--- src/rtl/vram_arbiter.sv ---
// Single-port video RAM arbiter: display fetch > screen clear > buffered pixel writes.
// Optional stall counter output enabled by defining VRAM_ARB_STALL_CNT_EN.
module vram_arbiter #(
    parameter int ADDR_W     = 17,
    parameter int DEPTH      = 76800,
    parameter int WFIFO_LOG2 = 2
) (
    input  logic              clk,
    input  logic              rst_n,
    input  logic              frame_start,
    input  logic              fetch_req,
    output logic [7:0]        pix_data,
    output logic              pix_valid,
    input  logic              wr_valid,
    output logic              wr_ready,
    input  logic [ADDR_W-1:0] wr_addr,
    input  logic [7:0]        wr_data,
    input  logic              clr_req,
    input  logic [7:0]        clr_color,
    output logic              clr_busy,
    output logic [ADDR_W-1:0] mem_addr,
    output logic              mem_we,
    output logic [7:0]        mem_wdata,
    input  logic [7:0]        mem_rdata,
`ifdef VRAM_ARB_STALL_CNT_EN
    output logic [15:0]       stall_cnt,
`endif
    output logic              o_dbg_state
);

    typedef enum logic {ST_RUN = 1'b0, ST_CLEAR = 1'b1} state_t;

    localparam int                FIFO_DEPTH = 1 << WFIFO_LOG2;
    localparam logic [ADDR_W-1:0] LAST_ADDR  = ADDR_W'(DEPTH - 1);

    state_t              r_state;
    logic [ADDR_W-1:0]   r_disp_addr;
    logic [ADDR_W-1:0]   r_clr_addr;
    logic [7:0]          r_clr_color;
    logic                r_ready_en;
    logic                r_rd_p1;
    logic                r_rd_p2;
    logic [WFIFO_LOG2:0] r_wptr;
    logic [WFIFO_LOG2:0] r_rptr;
    logic [ADDR_W-1:0]   r_fifo_addr [FIFO_DEPTH];
    logic [7:0]          r_fifo_data [FIFO_DEPTH];

    logic                w_empty;
    logic                w_full;
    logic                w_push;
    logic                w_pop;
    logic [ADDR_W-1:0]   w_fetch_addr;

    // Writer handshake: a pixel transfers on any rising edge where wr_valid && wr_ready.
    // wr_ready is low while the FIFO is full and during reset, so a full FIFO never
    // sees a push and pop in the same cycle. wr_valid may be dropped at any time.
    assign w_empty      = (r_wptr == r_rptr);
    assign w_full       = (r_wptr[WFIFO_LOG2] != r_rptr[WFIFO_LOG2]) &&
                          (r_wptr[WFIFO_LOG2-1:0] == r_rptr[WFIFO_LOG2-1:0]);
    assign wr_ready     = r_ready_en && !w_full;
    assign w_push       = wr_valid && wr_ready;
    assign w_pop        = !fetch_req && (r_state == ST_RUN) && !w_empty;
    assign w_fetch_addr = frame_start ? '0 : r_disp_addr;
    assign clr_busy     = (r_state == ST_CLEAR);
    assign o_dbg_state  = r_state;

    always_ff @(posedge clk) begin
        if (w_push) begin
            r_fifo_addr[r_wptr[WFIFO_LOG2-1:0]] <= wr_addr;
            r_fifo_data[r_wptr[WFIFO_LOG2-1:0]] <= wr_data;
        end
    end

    always_ff @(posedge clk or negedge rst_n) begin
        if (!rst_n) begin
            r_state     <= ST_RUN;
            r_disp_addr <= '0;
            r_clr_addr  <= '0;
            r_clr_color <= '0;
            r_ready_en  <= 1'b0;
            r_rd_p1     <= 1'b0;
            r_rd_p2     <= 1'b0;
            r_wptr      <= '0;
            r_rptr      <= '0;
            pix_data    <= '0;
            pix_valid   <= 1'b0;
            mem_addr    <= '0;
            mem_we      <= 1'b0;
            mem_wdata   <= '0;
        end else begin
            r_ready_en <= 1'b1;
            mem_we     <= 1'b0;

            if (fetch_req) begin
                mem_addr <= w_fetch_addr;
            end else if (r_state == ST_CLEAR) begin
                mem_addr  <= r_clr_addr;
                mem_we    <= 1'b1;
                mem_wdata <= r_clr_color;
            end else if (!w_empty) begin
                mem_addr  <= r_fifo_addr[r_rptr[WFIFO_LOG2-1:0]];
                mem_we    <= 1'b1;
                mem_wdata <= r_fifo_data[r_rptr[WFIFO_LOG2-1:0]];
            end

            if (fetch_req)
                r_disp_addr <= (w_fetch_addr == LAST_ADDR) ? '0 : w_fetch_addr + 1'b1;
            else if (frame_start)
                r_disp_addr <= '0;

            if (w_push) r_wptr <= r_wptr + 1'b1;
            if (w_pop)  r_rptr <= r_rptr + 1'b1;

            // Read data arrives one cycle after the address; register it a cycle later.
            r_rd_p1   <= fetch_req;
            r_rd_p2   <= r_rd_p1;
            pix_valid <= r_rd_p2;
            if (r_rd_p2) pix_data <= mem_rdata;

            case (r_state)
                ST_RUN: begin
                    if (clr_req) begin
                        r_state     <= ST_CLEAR;
                        r_clr_addr  <= '0;
                        r_clr_color <= clr_color;
                    end
                end
                ST_CLEAR: begin
                    if (!fetch_req) begin
                        if (r_clr_addr == LAST_ADDR) begin
                            r_state    <= ST_RUN;
                            r_clr_addr <= '0;
                        end else begin
                            r_clr_addr <= r_clr_addr + 1'b1;
                        end
                    end
                end
                default: r_state <= ST_RUN;
            endcase
        end
    end

`ifdef VRAM_ARB_STALL_CNT_EN
    // Counts cycles where a queued write is held off by a fetch or a clear.
    always_ff @(posedge clk or negedge rst_n) begin
        if (!rst_n)
            stall_cnt <= '0;
        else if (frame_start)
            stall_cnt <= '0;
        else if (!w_empty && !w_pop && (stall_cnt != 16'hFFFF))
            stall_cnt <= stall_cnt + 16'd1;
    end
`endif

endmodule

--- config.mk ---
export PLATFORM = asap7
export DESIGN_NAME = vram_arbiter
export DESIGN_NICKNAME = d
export VERILOG_FILES = /design/src/rtl/vram_arbiter.sv
export SDC_FILE = /design/constraint.sdc
export NUM_CORES = 1
export LEC_CHECK = 0
export BUFFER_PORTS_ARGS = -buffer_cell BUFx2_ASAP7_75t_R
export CAP_MARGIN = 25
export CORE_MARGIN = 1.5
export CORE_UTILIZATION = 60
export CORNER = BC
export CTS_BUF_LIST = BUFx4_ASAP7_75t_R BUFx8_ASAP7_75t_R BUFx16f_ASAP7_75t_R
export CTS_CLUSTER_SIZE = 14
export DETAILED_ROUTE_END_ITERATION = 8
export PLACE_DENSITY_LB_ADDON = 0.3
export SLEW_MARGIN = 5
export SYNTH_ARGS = -nofsm -noshare
export SYNTH_HDL_FRONTEND = slang
export SYNTH_SLANG_ARGS = --single-unit
export TNS_END_PERCENT = 30
--- constraint.sdc ---
# times in ps, capacitances in fF
create_clock -name clk -period 248 [get_ports clk]
set_input_delay 49.6 -clock clk [delete_from_list [all_inputs] [get_ports clk]]
set_output_delay 49.6 -clock clk [all_outputs]
set_load 5 [all_outputs]
== Yosys cells after proc, flatten, opt, wreduce, memory -nomap -nowiden ==
Memories as Yosys holds them, arrays and structs flattened.
Cells that the tools add are included.

* Flip-flop bits (word level): 87
* Word-level logic and storage cells: 63
* Memories: 2
* Bits in writable memories: 100
* Input port bits: 47

* Reduce and logical (&&, ||, !) cells: 11
* Bitwise logic cells: 2
* Equal/unequal tests: 9
* Add/subtract/negate cells: 4
* Multiplexer cells: 21

{| class="wikitable"
|+ Memories
! name !! words !! bits a word !! rd ports !! clocked after Yosys merged registers in !! wr ports !! RTL line !! RTL
|-
| r_fifo_addr || 4 || 17 || 1 || 0 || 1 || 45 || <nowiki>logic [ADDR_W-1:0] r_fifo_addr [FIFO_DEPTH];</nowiki>
|-
| r_fifo_data || 4 || 8 || 1 || 0 || 1 || 46 || <nowiki>logic [7:0] r_fifo_data [FIFO_DEPTH];</nowiki>
|}

{| class="wikitable"
|+ Operator list
! cell !! count
|-
| 17-bit 2-to-1 mux || 9
|-
| 17-bit by 1-bit adder with 17-bit output, second input constant || 2
|-
| 17-bit == test, second input constant || 2
|-
| 17-bit case mux with 2 select lines || 1
|-
| 8-bit 2-to-1 mux || 2
|-
| 1-bit 2-to-1 mux || 8
|-
| 3-bit by 1-bit adder with 3-bit output, second input constant || 2
|-
| 2-bit != test, second input constant || 3
|-
| 2-bit AND reduction || 3
|-
| 1-bit logical AND || 5
|-
| 3-bit == test || 1
|-
| 1-bit zero test || 3
|-
| 3-bit != test, second input constant || 1
|-
| 2-bit == test || 1
|-
| 1-bit inverter || 2
|-
| 1-bit case mux with 2 select lines || 1
|-
| 1-bit != test || 1
|}

== Longest topological paths before layout ==
Gate-level depths: netlist of run 1.

* Depth in word-level cells: 7
* Gate-level depth with buffers: 8
* Gate-level depth less buffers: 5

== Worst setup path after synthesis of run 1 ==
No wires, ideal clock.

* Path kind: reg-to-reg
* From: reg r_wptr[0]
* To: mem r_fifo_data[0][7]
* Stages on the path, launching flop included: 7
* Slack: 30.3 ps
* Arrival time: 202.7 ps
* Data required time: 232.9 ps
* Period minus slack after synthesis: 217.7 ps
* Buffers on the path: 2
* Path through: DFFASRHQNx1 XOR2x2 OA31x2 AND4x1 BUFx2 BUFx3 OA21x2

* Cells in the longest elaborated chain, start to end: 7

{| class="wikitable"
|+ Ends and longest elaborated chain
! what !! RTL line !! RTL
|-
| start: declaration || 43 || <nowiki>logic [WFIFO_LOG2:0] r_wptr;</nowiki>
|-
| start signal: assignment || 111 || <nowiki>if (w_push) r_wptr <= r_wptr + 1'b1;</nowiki>
|-
| 2-bit == test || 59 || <nowiki>(r_wptr[WFIFO_LOG2-1:0] == r_rptr[WFIFO_LOG2-1:0]);</nowiki>
|-
| 1-bit logical AND || 58 || <nowiki>assign w_full = (r_wptr[WFIFO_LOG2] != r_rptr[WFIFO_LOG2]) &&</nowiki>
|-
| 1-bit zero test || 60 || <nowiki>assign wr_ready = r_ready_en && !w_full;</nowiki>
|-
| 1-bit logical AND || 60 ||
|-
| net wr_ready || 15 || <nowiki>output logic wr_ready,</nowiki>
|-
| 1-bit logical AND || 61 || <nowiki>assign w_push = wr_valid && wr_ready;</nowiki>
|-
| 1-bit 2-to-1 mux || 68 || <nowiki>if (w_push) begin</nowiki>
|-
| 1-bit 2-to-1 mux (implied by the code) || 70 || <nowiki>r_fifo_data[r_wptr[WFIFO_LOG2-1:0]] <= wr_data;</nowiki>
|-
| end: declaration || 46 ||
|}

The timed path passes the listed nets, and every way through them passes these cells.

== Worst setup path in the final report of run 1 ==
* From: reg r_wptr[2]
* To: out wr_ready

* Cells in the longest elaborated chain, start to end: 4

{| class="wikitable"
|+ Ends and longest elaborated chain
! what !! RTL line
|-
| 1-bit != test || 58
|-
| 1-bit logical AND || 58
|-
| 1-bit zero test || 60
|-
| 1-bit logical AND || 60
|-
| end: declaration || 15
|}

Every way passes these cells.

==> results by group, run 1 <==
Cells and area
  – Final core utilization: 73.5%
  – N_diodes: 0
  – Area growth, synth to finish: 19.4%
  – Share of cells above drive strength 1: 33.6%
  – Post-Layout Cell Count: between 1000 and 1500
  – Nets@finish: 1279

Setup path
  – Critical path launch point type: flop
  – Crit Path Max Fanout: 3
  – Worst reg2reg startpoint: r_rptr[0]
  – CP Class: flop to output pin
  – Arr. time, crit path: 195 ps
  – R2r setup slk: 5 ps
  – Worst R2R Path Depth: 8
  – CP required: 198 ps
  – Critical R2R Capture: mem_addr[1]
  – Worst setup EP type: output pin

Hold path
  – Worst Hold Path Cells: 4
  – Worst min-delay path class: input pin to flop
  – Min-delay src: clr_color[5]
  – Endpoint of the worst hold path: r_clr_color[5]

Detailed routing
  – Detailed Route Iter0 Violations: between 200 and 250
  – Total wire length: 2600 µm
  – Post-DR wirelength/cell: ~1.9 µm
  – Antenna Violating Nets Remaining: 0
  – DRT Pass-1 Iters: 4
  – DR vias: 9299
  – DRC errors left: 0
  – Vias per cell: 6.87

Synth
  – Post-Synthesis Cells: 977
  – Flip-flop and latch count after synthesis: 187
  – Async S/R FF share, synth: ~47%
  – Yosys top cell by area: DFFASRHQNx1
  – Top FF cell, synth: DFFHQNx1
  – Top cells by count, synth: INVx1 (125), NAND2x1 (107), DFFHQNx1 (100), AO21x1 (95), DFFASRHQNx1 (87)
  – Register area share after synthesis: 46.5%
  – Synth warn: 1
  – Count of cell types in the netlist: 37
  – Mapped Avg Cell Area: 0.137 µm²
  – Area of the mapped netlist: 134 µm²
  – Top-count cell post-synth: INVx1
  – Synth top area cells: DFFASRHQNx1 (25%), DFFHQNx1 (22%), NAND2x1 (7.0%), AO21x1 (6.2%), NOR2x1 (5.2%)
  – Top cell type's share of synthesized area: 24.7%

Pwr
  – Net Sw Power: 1.46 mW
  – Internal power: 3.23 mW
  – P per Cell Area: 29300 nW/µm²
  – Clock power share: 28.0%
  – Comb power frac: 30.8%
  – Part of the power in registers: 41.3%
  – Max VDD drop: 11.4 mV
  – Leak pwr: 88.3 nW
  – Switching Fraction: 31.1%

STA
  – Sum of negative setup slack: 0 ps
  – Final Critical Period: approximately 240 ps
  – Final setup violation count: 0
  – Final Max Slew Viols: 0
  – Final Skew: 6.48 ps
  – Tcrit/Tclk final: 98.5%
  – Slew @ Worst Pin: about 86 ps
  – Worst slew margin: 73.2%
  – Max frequency: 4090 MHz
  – Unrepaired setup endpoints after global routing: yes
  – Hold_ws: 2.27 ps
  – Final Hold Fails: 0

Clock tree
  – Root Buffer: BUFx4
  – Worst-Skew Late Latency: roughly 81 ps
  – Clock Sinks: approximately 190
  – CTS max path bufs: 2
  – Worst-path clk slew: 15 ps
  – CTS Buf Count: 17
  – CTS tree: done
  – CTS H-tree depth: 4

Die
  – Number of I/O pins: 85
  – Die W: between 15 and 20 µm
  – Initial Utilization: 61.5%
  – Row count: 54
  – Die height: about 18 µm
  – Die footprint: ~320 µm²
  – Core Footprint: between 200 and 250 µm²

Global routing
  – Gr ovfl total: 0
  – First-pass GRT wire length: 4150 µm
  – Vias in the first global route: about 8500
  – Gr usage total: 9.77%
  – Pin count of the biggest net entering global routing: 59

Flow run
  – Max-cap violations: 0

Run status
  – Status: complete, no violations

Placement
  – Detailed Place HPWL: 1780 µm
  – Dpl cells: 1226
  – I/O Buffers: 84
  – GP Congestion: 0.561
cells in the final DEF, fill, tap and decap left out, types with 6 or more instances in the layout:
cell and n:
AND2x2 23, AND3x1 23, AO21x1 95, AO21x2 9, AO32x1 6, AOI21x1 6
AOI22x1 9, BUFx16f 19, BUFx2 169, BUFx3 29, BUFx6f 14, DFFASRHQNx1 87
DFFHQNx1 100, INVx1 124, NAND2x1 107, NOR2x1 79, OA211x2 54, OA21x2 50
OAI21x1 31, OR2x2 12, OR3x1 23, OR4x1 27, OR5x1 7, TIEHIx1 88
XNOR2x2 14, XOR2x2 8
worst max-delay path by stage:
stage               startpoint  slack (ps)                end  cells after the start
floorplan            r_wptr[0]          30  r_fifo_data[0][7]                      6
global placement     r_wptr[1]          28  r_fifo_addr[0][4]                      6
detailed placement   r_wptr[1]          25  r_fifo_addr[0][4]                      6
CTS                  r_rptr[2]         0.9           wr_ready                      3
global route         r_wptr[2]          -2           wr_ready                      3
finish               r_wptr[2]           4           wr_ready                      3
per-stage QoR:
| stage | setup slack [ps] | power, mW | cell area (µm²) |
|---|---|---|---|
| after floorplan | 30.3 | 3.16 | 138 |
| after global placement | 27.9 | 3.31 | 144 |
| after detailed placement | 25.4 | 3.33 | 144 |
| after CTS | 0.923 | 4.67 | 159 |
| after global routing | -2.12 | 4.81 | 160 |
| final | 3.62 | 4.68 | 160 |
power groups by stage:
stage / clock (mW) / sequential (mW) / combinational [mW]
after floorplan: 0 / 1.94 / 1.21
after global placement: 0 / 1.96 / 1.34
after detailed placement: 0 / 1.97 / 1.36
after CTS: 1.31 / 1.93 / 1.43
after global routing: 1.35 / 1.95 / 1.51
final: 1.31 / 1.93 / 1.44
sequential cells by signal, indices dropped and copies added, names as in the netlist, 3 cells and up:
name         cells
mem_addr        17
r_fifo_addr     68
r_wptr           3
r_disp_addr     17
r_clr_color      8
r_clr_addr      17
r_fifo_data     32
pix_data         8
r_rptr           3
mem_wdata        8
worst max-delay path: stages, from the launching register on:
cell and delay (ps):
DFFASRHQNx1 49, XNOR2x2 30, OA31x2 19, BUFx6f 15
routing by layer:
metal / track usage, % / up-vias / wire length (µm)
M2: 23.3 / 5067 / 992
M1: - / 3657 / -
M6: 0 / 0 / 0
M4: 2.38 / 59 / 243
M7: 0 / - / 0
M5: 1.87 / 0 / 56
M3: 20.0 / 516 / 1310
cell families after synthesis:
kind of cell | count (synthesis) | share of synthesized area (%)
AOI/OAI and AO/OA | 269 | 21.2
xor gates and xnor gates | 24 | 2.90
buffers and inverters | 188 | 8.60
DFF | 187 | 46.5
other | 1 | 0.0327
and+or+nand+nor | 308 | 20.8
repair_timing:
| action | CTS | global route |
|---|---|---|
| hold buffers | 84 | 2 |
| setup buffers | 6 | 3 |
| endpoints found under the hold margin | 130 | 5 |
| gates resized for setup | 1 | 3 |
| setup endpoints to repair | 1 | 3 |
| pin swaps | 2 | 3 |
cell type report:
type	instances	area, µm²
clock buffers	23	6.65
clock inverters	9	1.43
fillers	1038	57.6
inverters	125	5.48
multi-input cells	601	60.1
flip-flops and latches	187	62.1
well taps	108	3.15
tie cells	88	3.85
repair buffers	212	16.9
Power figures use the tool's default switching activity.
==> inputs of run 2 (changes only) <==
REMOVE_ABC_BUFFERS = 1   (was not set)
==> results by group, run 2 (synthesis gave the netlist of run 1 again) <==
Run status
  – Status: complete, no violations

Die
  – Row count: 54 (unchanged)
  – Die footprint: 321 µm² (unchanged)
  – Core Footprint: 217 µm² (unchanged)
  – Number of I/O pins: 85 (unchanged)
  – Die W: 17.9 µm (unchanged)
  – Initial Utilization: 61.5% (unchanged)
  – Die height: 17.9 µm (unchanged)

Clock tree
  – Root Buffer: BUFx4
  – CTS max path bufs: 2 (unchanged)
  – CTS tree: done
  – CTS Buf Count: 17 (unchanged)
  – Clock Sinks: 187 (unchanged)
  – CTS H-tree depth: 4 (unchanged)
  – Worst-Skew Late Latency: 80 ps (about the same)
  – Worst-path clk slew: 13 ps (-2 ps)

Setup path
  – Crit Path Max Fanout: 2 (-1)
  – Worst setup EP type: output pin
  – CP Class: flop to output pin
  – Worst R2R Path Depth: 6 (-2)
  – CP Cell Sequence: XOR2x2 > OA31x2 > BUFx3
  – CP required: 198 ps (about the same)
  – Critical R2R Capture: mem_wdata[4]
  – Worst reg2reg startpoint: r_rptr[0]
  – Arr. time, crit path: 197 ps (+2 ps)
  – Critical path's top delay family: flip-flops
  – Critical path launch point type: flop
  – CP Capture Point: wr_ready
  – Critical path's largest stage delay: 46 ps (-3 ps)
  – Worst path slowest cell: DFFASRHQNx1
  – R2r setup slk: 5 ps (about the same)
  – Worst Setup SP: r_rptr[0]
  – Worst path bufs/invs: 1 (unchanged)
  – Path length in cells of the critical path: 3 (unchanged)

Cells and area
  – FILL cells: 1105 (+6.5%)
  – Commonest cells after routing, fill and taps aside: BUFx2 (167), INVx1 (125), NAND2x1 (107)
  – Area growth, synth to finish: 18.6%
  – N_diodes: 0 (unchanged)
  – Commonest non-fill, non-tap cell in the layout: BUFx2
  – Max reg flops: 68 (unchanged)
  – Share of cells above drive strength 1: 33.0% (-0.62 points)
  – Nets@finish: 1269 (-0.78%)

Pwr
  – Comb power frac: 30.7% (about the same)
  – Part of the power in registers: 42.1% (+0.8 points)
  – P per Cell Area: 29000 nW/µm² (-1.2%)
  – Switching Fraction: 32.3% (+1.2 points)
  – Net Sw Power: 1.48 mW (+1.8%)
  – Max VDD drop: 9.99 mV (-13%)
  – Clock power share: 27.3% (-0.7 points)
  – Total power: 4.60 mW (-1.9%)
  – Internal power: 3.11 mW (-3.5%)
  – Leak pwr: 87.0 nW (-1.4%)

STA
  – Final Max Slew Viols: 0 (unchanged)
  – Final worst slack: 1.31 ps (-2.31 ps)
  – Unrepaired setup endpoints after global routing: yes
  – Tcrit/Tclk final: 99.5% (+0.93 points)
  – Worst slew margin: 49.9% (-23 points)
  – Final Critical Period: 247 ps (+2.31 ps)
  – Slew @ Worst Pin: 160 ps (+74.6 ps)
  – Final Hold Fails: 0 (unchanged)
  – Final setup violation count: 0 (unchanged)
  – Final Skew: 6.93 ps (+0.447 ps)
  – Max frequency: 4050 MHz (-0.94%)
  – Hold_ws: 1.49 ps (-0.786 ps)

Global routing
  – Gr usage total: 9.57% (-0.20 points)
  – Pin count of the biggest net entering global routing: 103 (+75%)
  – M4 Use GR: 2.35% (-0.036 points)
  – Vias in the first global route: 8492 (+0.24%)
  – Routing usage on M3: 19.4% (-0.60 points)
  – GR peak layer: M2
  – Global-route M2 utilization: 22.9% (-0.48 points)
  – Gr ovfl total: 0 (unchanged)
  – First-pass GRT wire length: 4090 µm (-1.5%)

Flow run
  – Max-cap violations: 0 (unchanged)

Placement
  – GP Congestion: 0.563 (+0.20%)
  – Detailed Place HPWL: 1710 µm (-3.7%)
  – I/O Buffers: 84 (unchanged)
  – Setup WS pre-CTS: 19.9 ps (-5.54 ps)

Detailed routing
  – DRC errors left: 0 (unchanged)
  – Antenna Violating Nets Remaining: 0 (unchanged)
  – Detailed Route Iter0 Violations: 223 (-10%)
  – DR vias: 9169 (-1.4%)
  – DRT Pass-1 Iters: 4 (unchanged)
  – Total wire length: 2530 µm (-2.7%)
  – Vias per cell: 6.83 (-0.66%)
  – Post-DR wirelength/cell: 1.88 µm (-2.0%)

Hold path
  – Worst min-delay path class: input pin to flop
-- run 2: cell count changes in the layout (fill, tap and decap cells not counted), moves of 2 or more --
cell | before | now
BUFx6f | 14 | 8
BUFx3 | 29 | 26
INVx6 | 0 | 3
BUFx16f | 19 | 17
BUFx2 | 169 | 167
BUFx8 | 2 | 0
INVx2 | 2 | 0
INVx5 | 1 | 3
-- run 2: routing by layer --
| metal | wire length [µm] | part of all wire (%) |
|---|---|---|
| M5 | 60 | 2.4 |
| M7 | 0 | 0 |
| M6 | 0 | 0 |
| M4 | 237 | 9.4 |
| M2 | 972 | 38 |
| M3 | 1260 | 50 |
-- run 2: cell type report --
cell class / instances / area [µm²] / share of cell area, %
Inverter: 125 / 5.47 / 3.45
Clock inverter: 14 / 2.51 / 1.58
Timing Repair Buffer: 202 / 15.8 / 9.98
Tie cell: 88 / 3.85 / 2.43
Clock buffer: 18 / 5.55 / 3.50
Sequential cell: 187 / 62.1 / 39.2
Multi-Input combinational cell: 601 / 60.1 / 37.9
Tap cell: 108 / 3.15 / 1.99
-- run 2: how the worst min path moves through the flow --
stage	startpoint	cells past startpoint	to
after floorplan	r_rd_p1	1	r_rd_p2
after CTS	wr_addr[14]	4	r_fifo_addr[0][14]
final	wr_addr[14]	4	r_fifo_addr[0][14]
after global routing	wr_addr[7]	3	r_fifo_addr[3][7]
after global placement	r_rd_p1	1	r_rd_p2
after detailed placement	r_rd_p1	1	r_rd_p2
-- run 2: timing repair --
action / CTS / global route
hold buffers: 81 / 5
gates resized for setup: 5 / 2
endpoints found under the setup margin: 3 / 8
pin swaps: 3 / 1
setup buffers: 5 / 1
endpoints found under the hold margin: 146 / 6
-- run 2: power by group through the flow --
| stage | Sequential [mW] | Combinational, mW | Clock [mW] |
|---|---|---|---|
| after CTS | 1.94 | 1.40 | 1.26 |
| after global placement | 1.96 | 1.32 | 0 |
| after detailed placement | 1.97 | 1.34 | 0 |
| after floorplan | 1.99 | 1.16 | 0 |
| final | 1.93 | 1.41 | 1.25 |
| after global routing | 1.96 | 1.47 | 1.29 |
-- run 2: per-stage QoR --
stage	std cells	setup TNS (ps)	area (µm²)	utilization, %
6_report	1343	0	159	73.0
5_1_grt	1343	-3.98	159	73.0
4_1_cts	1337	-0.0375	158	72.7
3_5_place_dp	1219	0	144	66.0
3_3_place_gp	1219	0	144	66.0
2_1_floorplan	1001	-40703	131	-
-- run 2: worst min-delay path: stages --
cell	delay [ps]
BUFx2	10
BUFx2	16
NAND2x1	11
OAI21x1	6
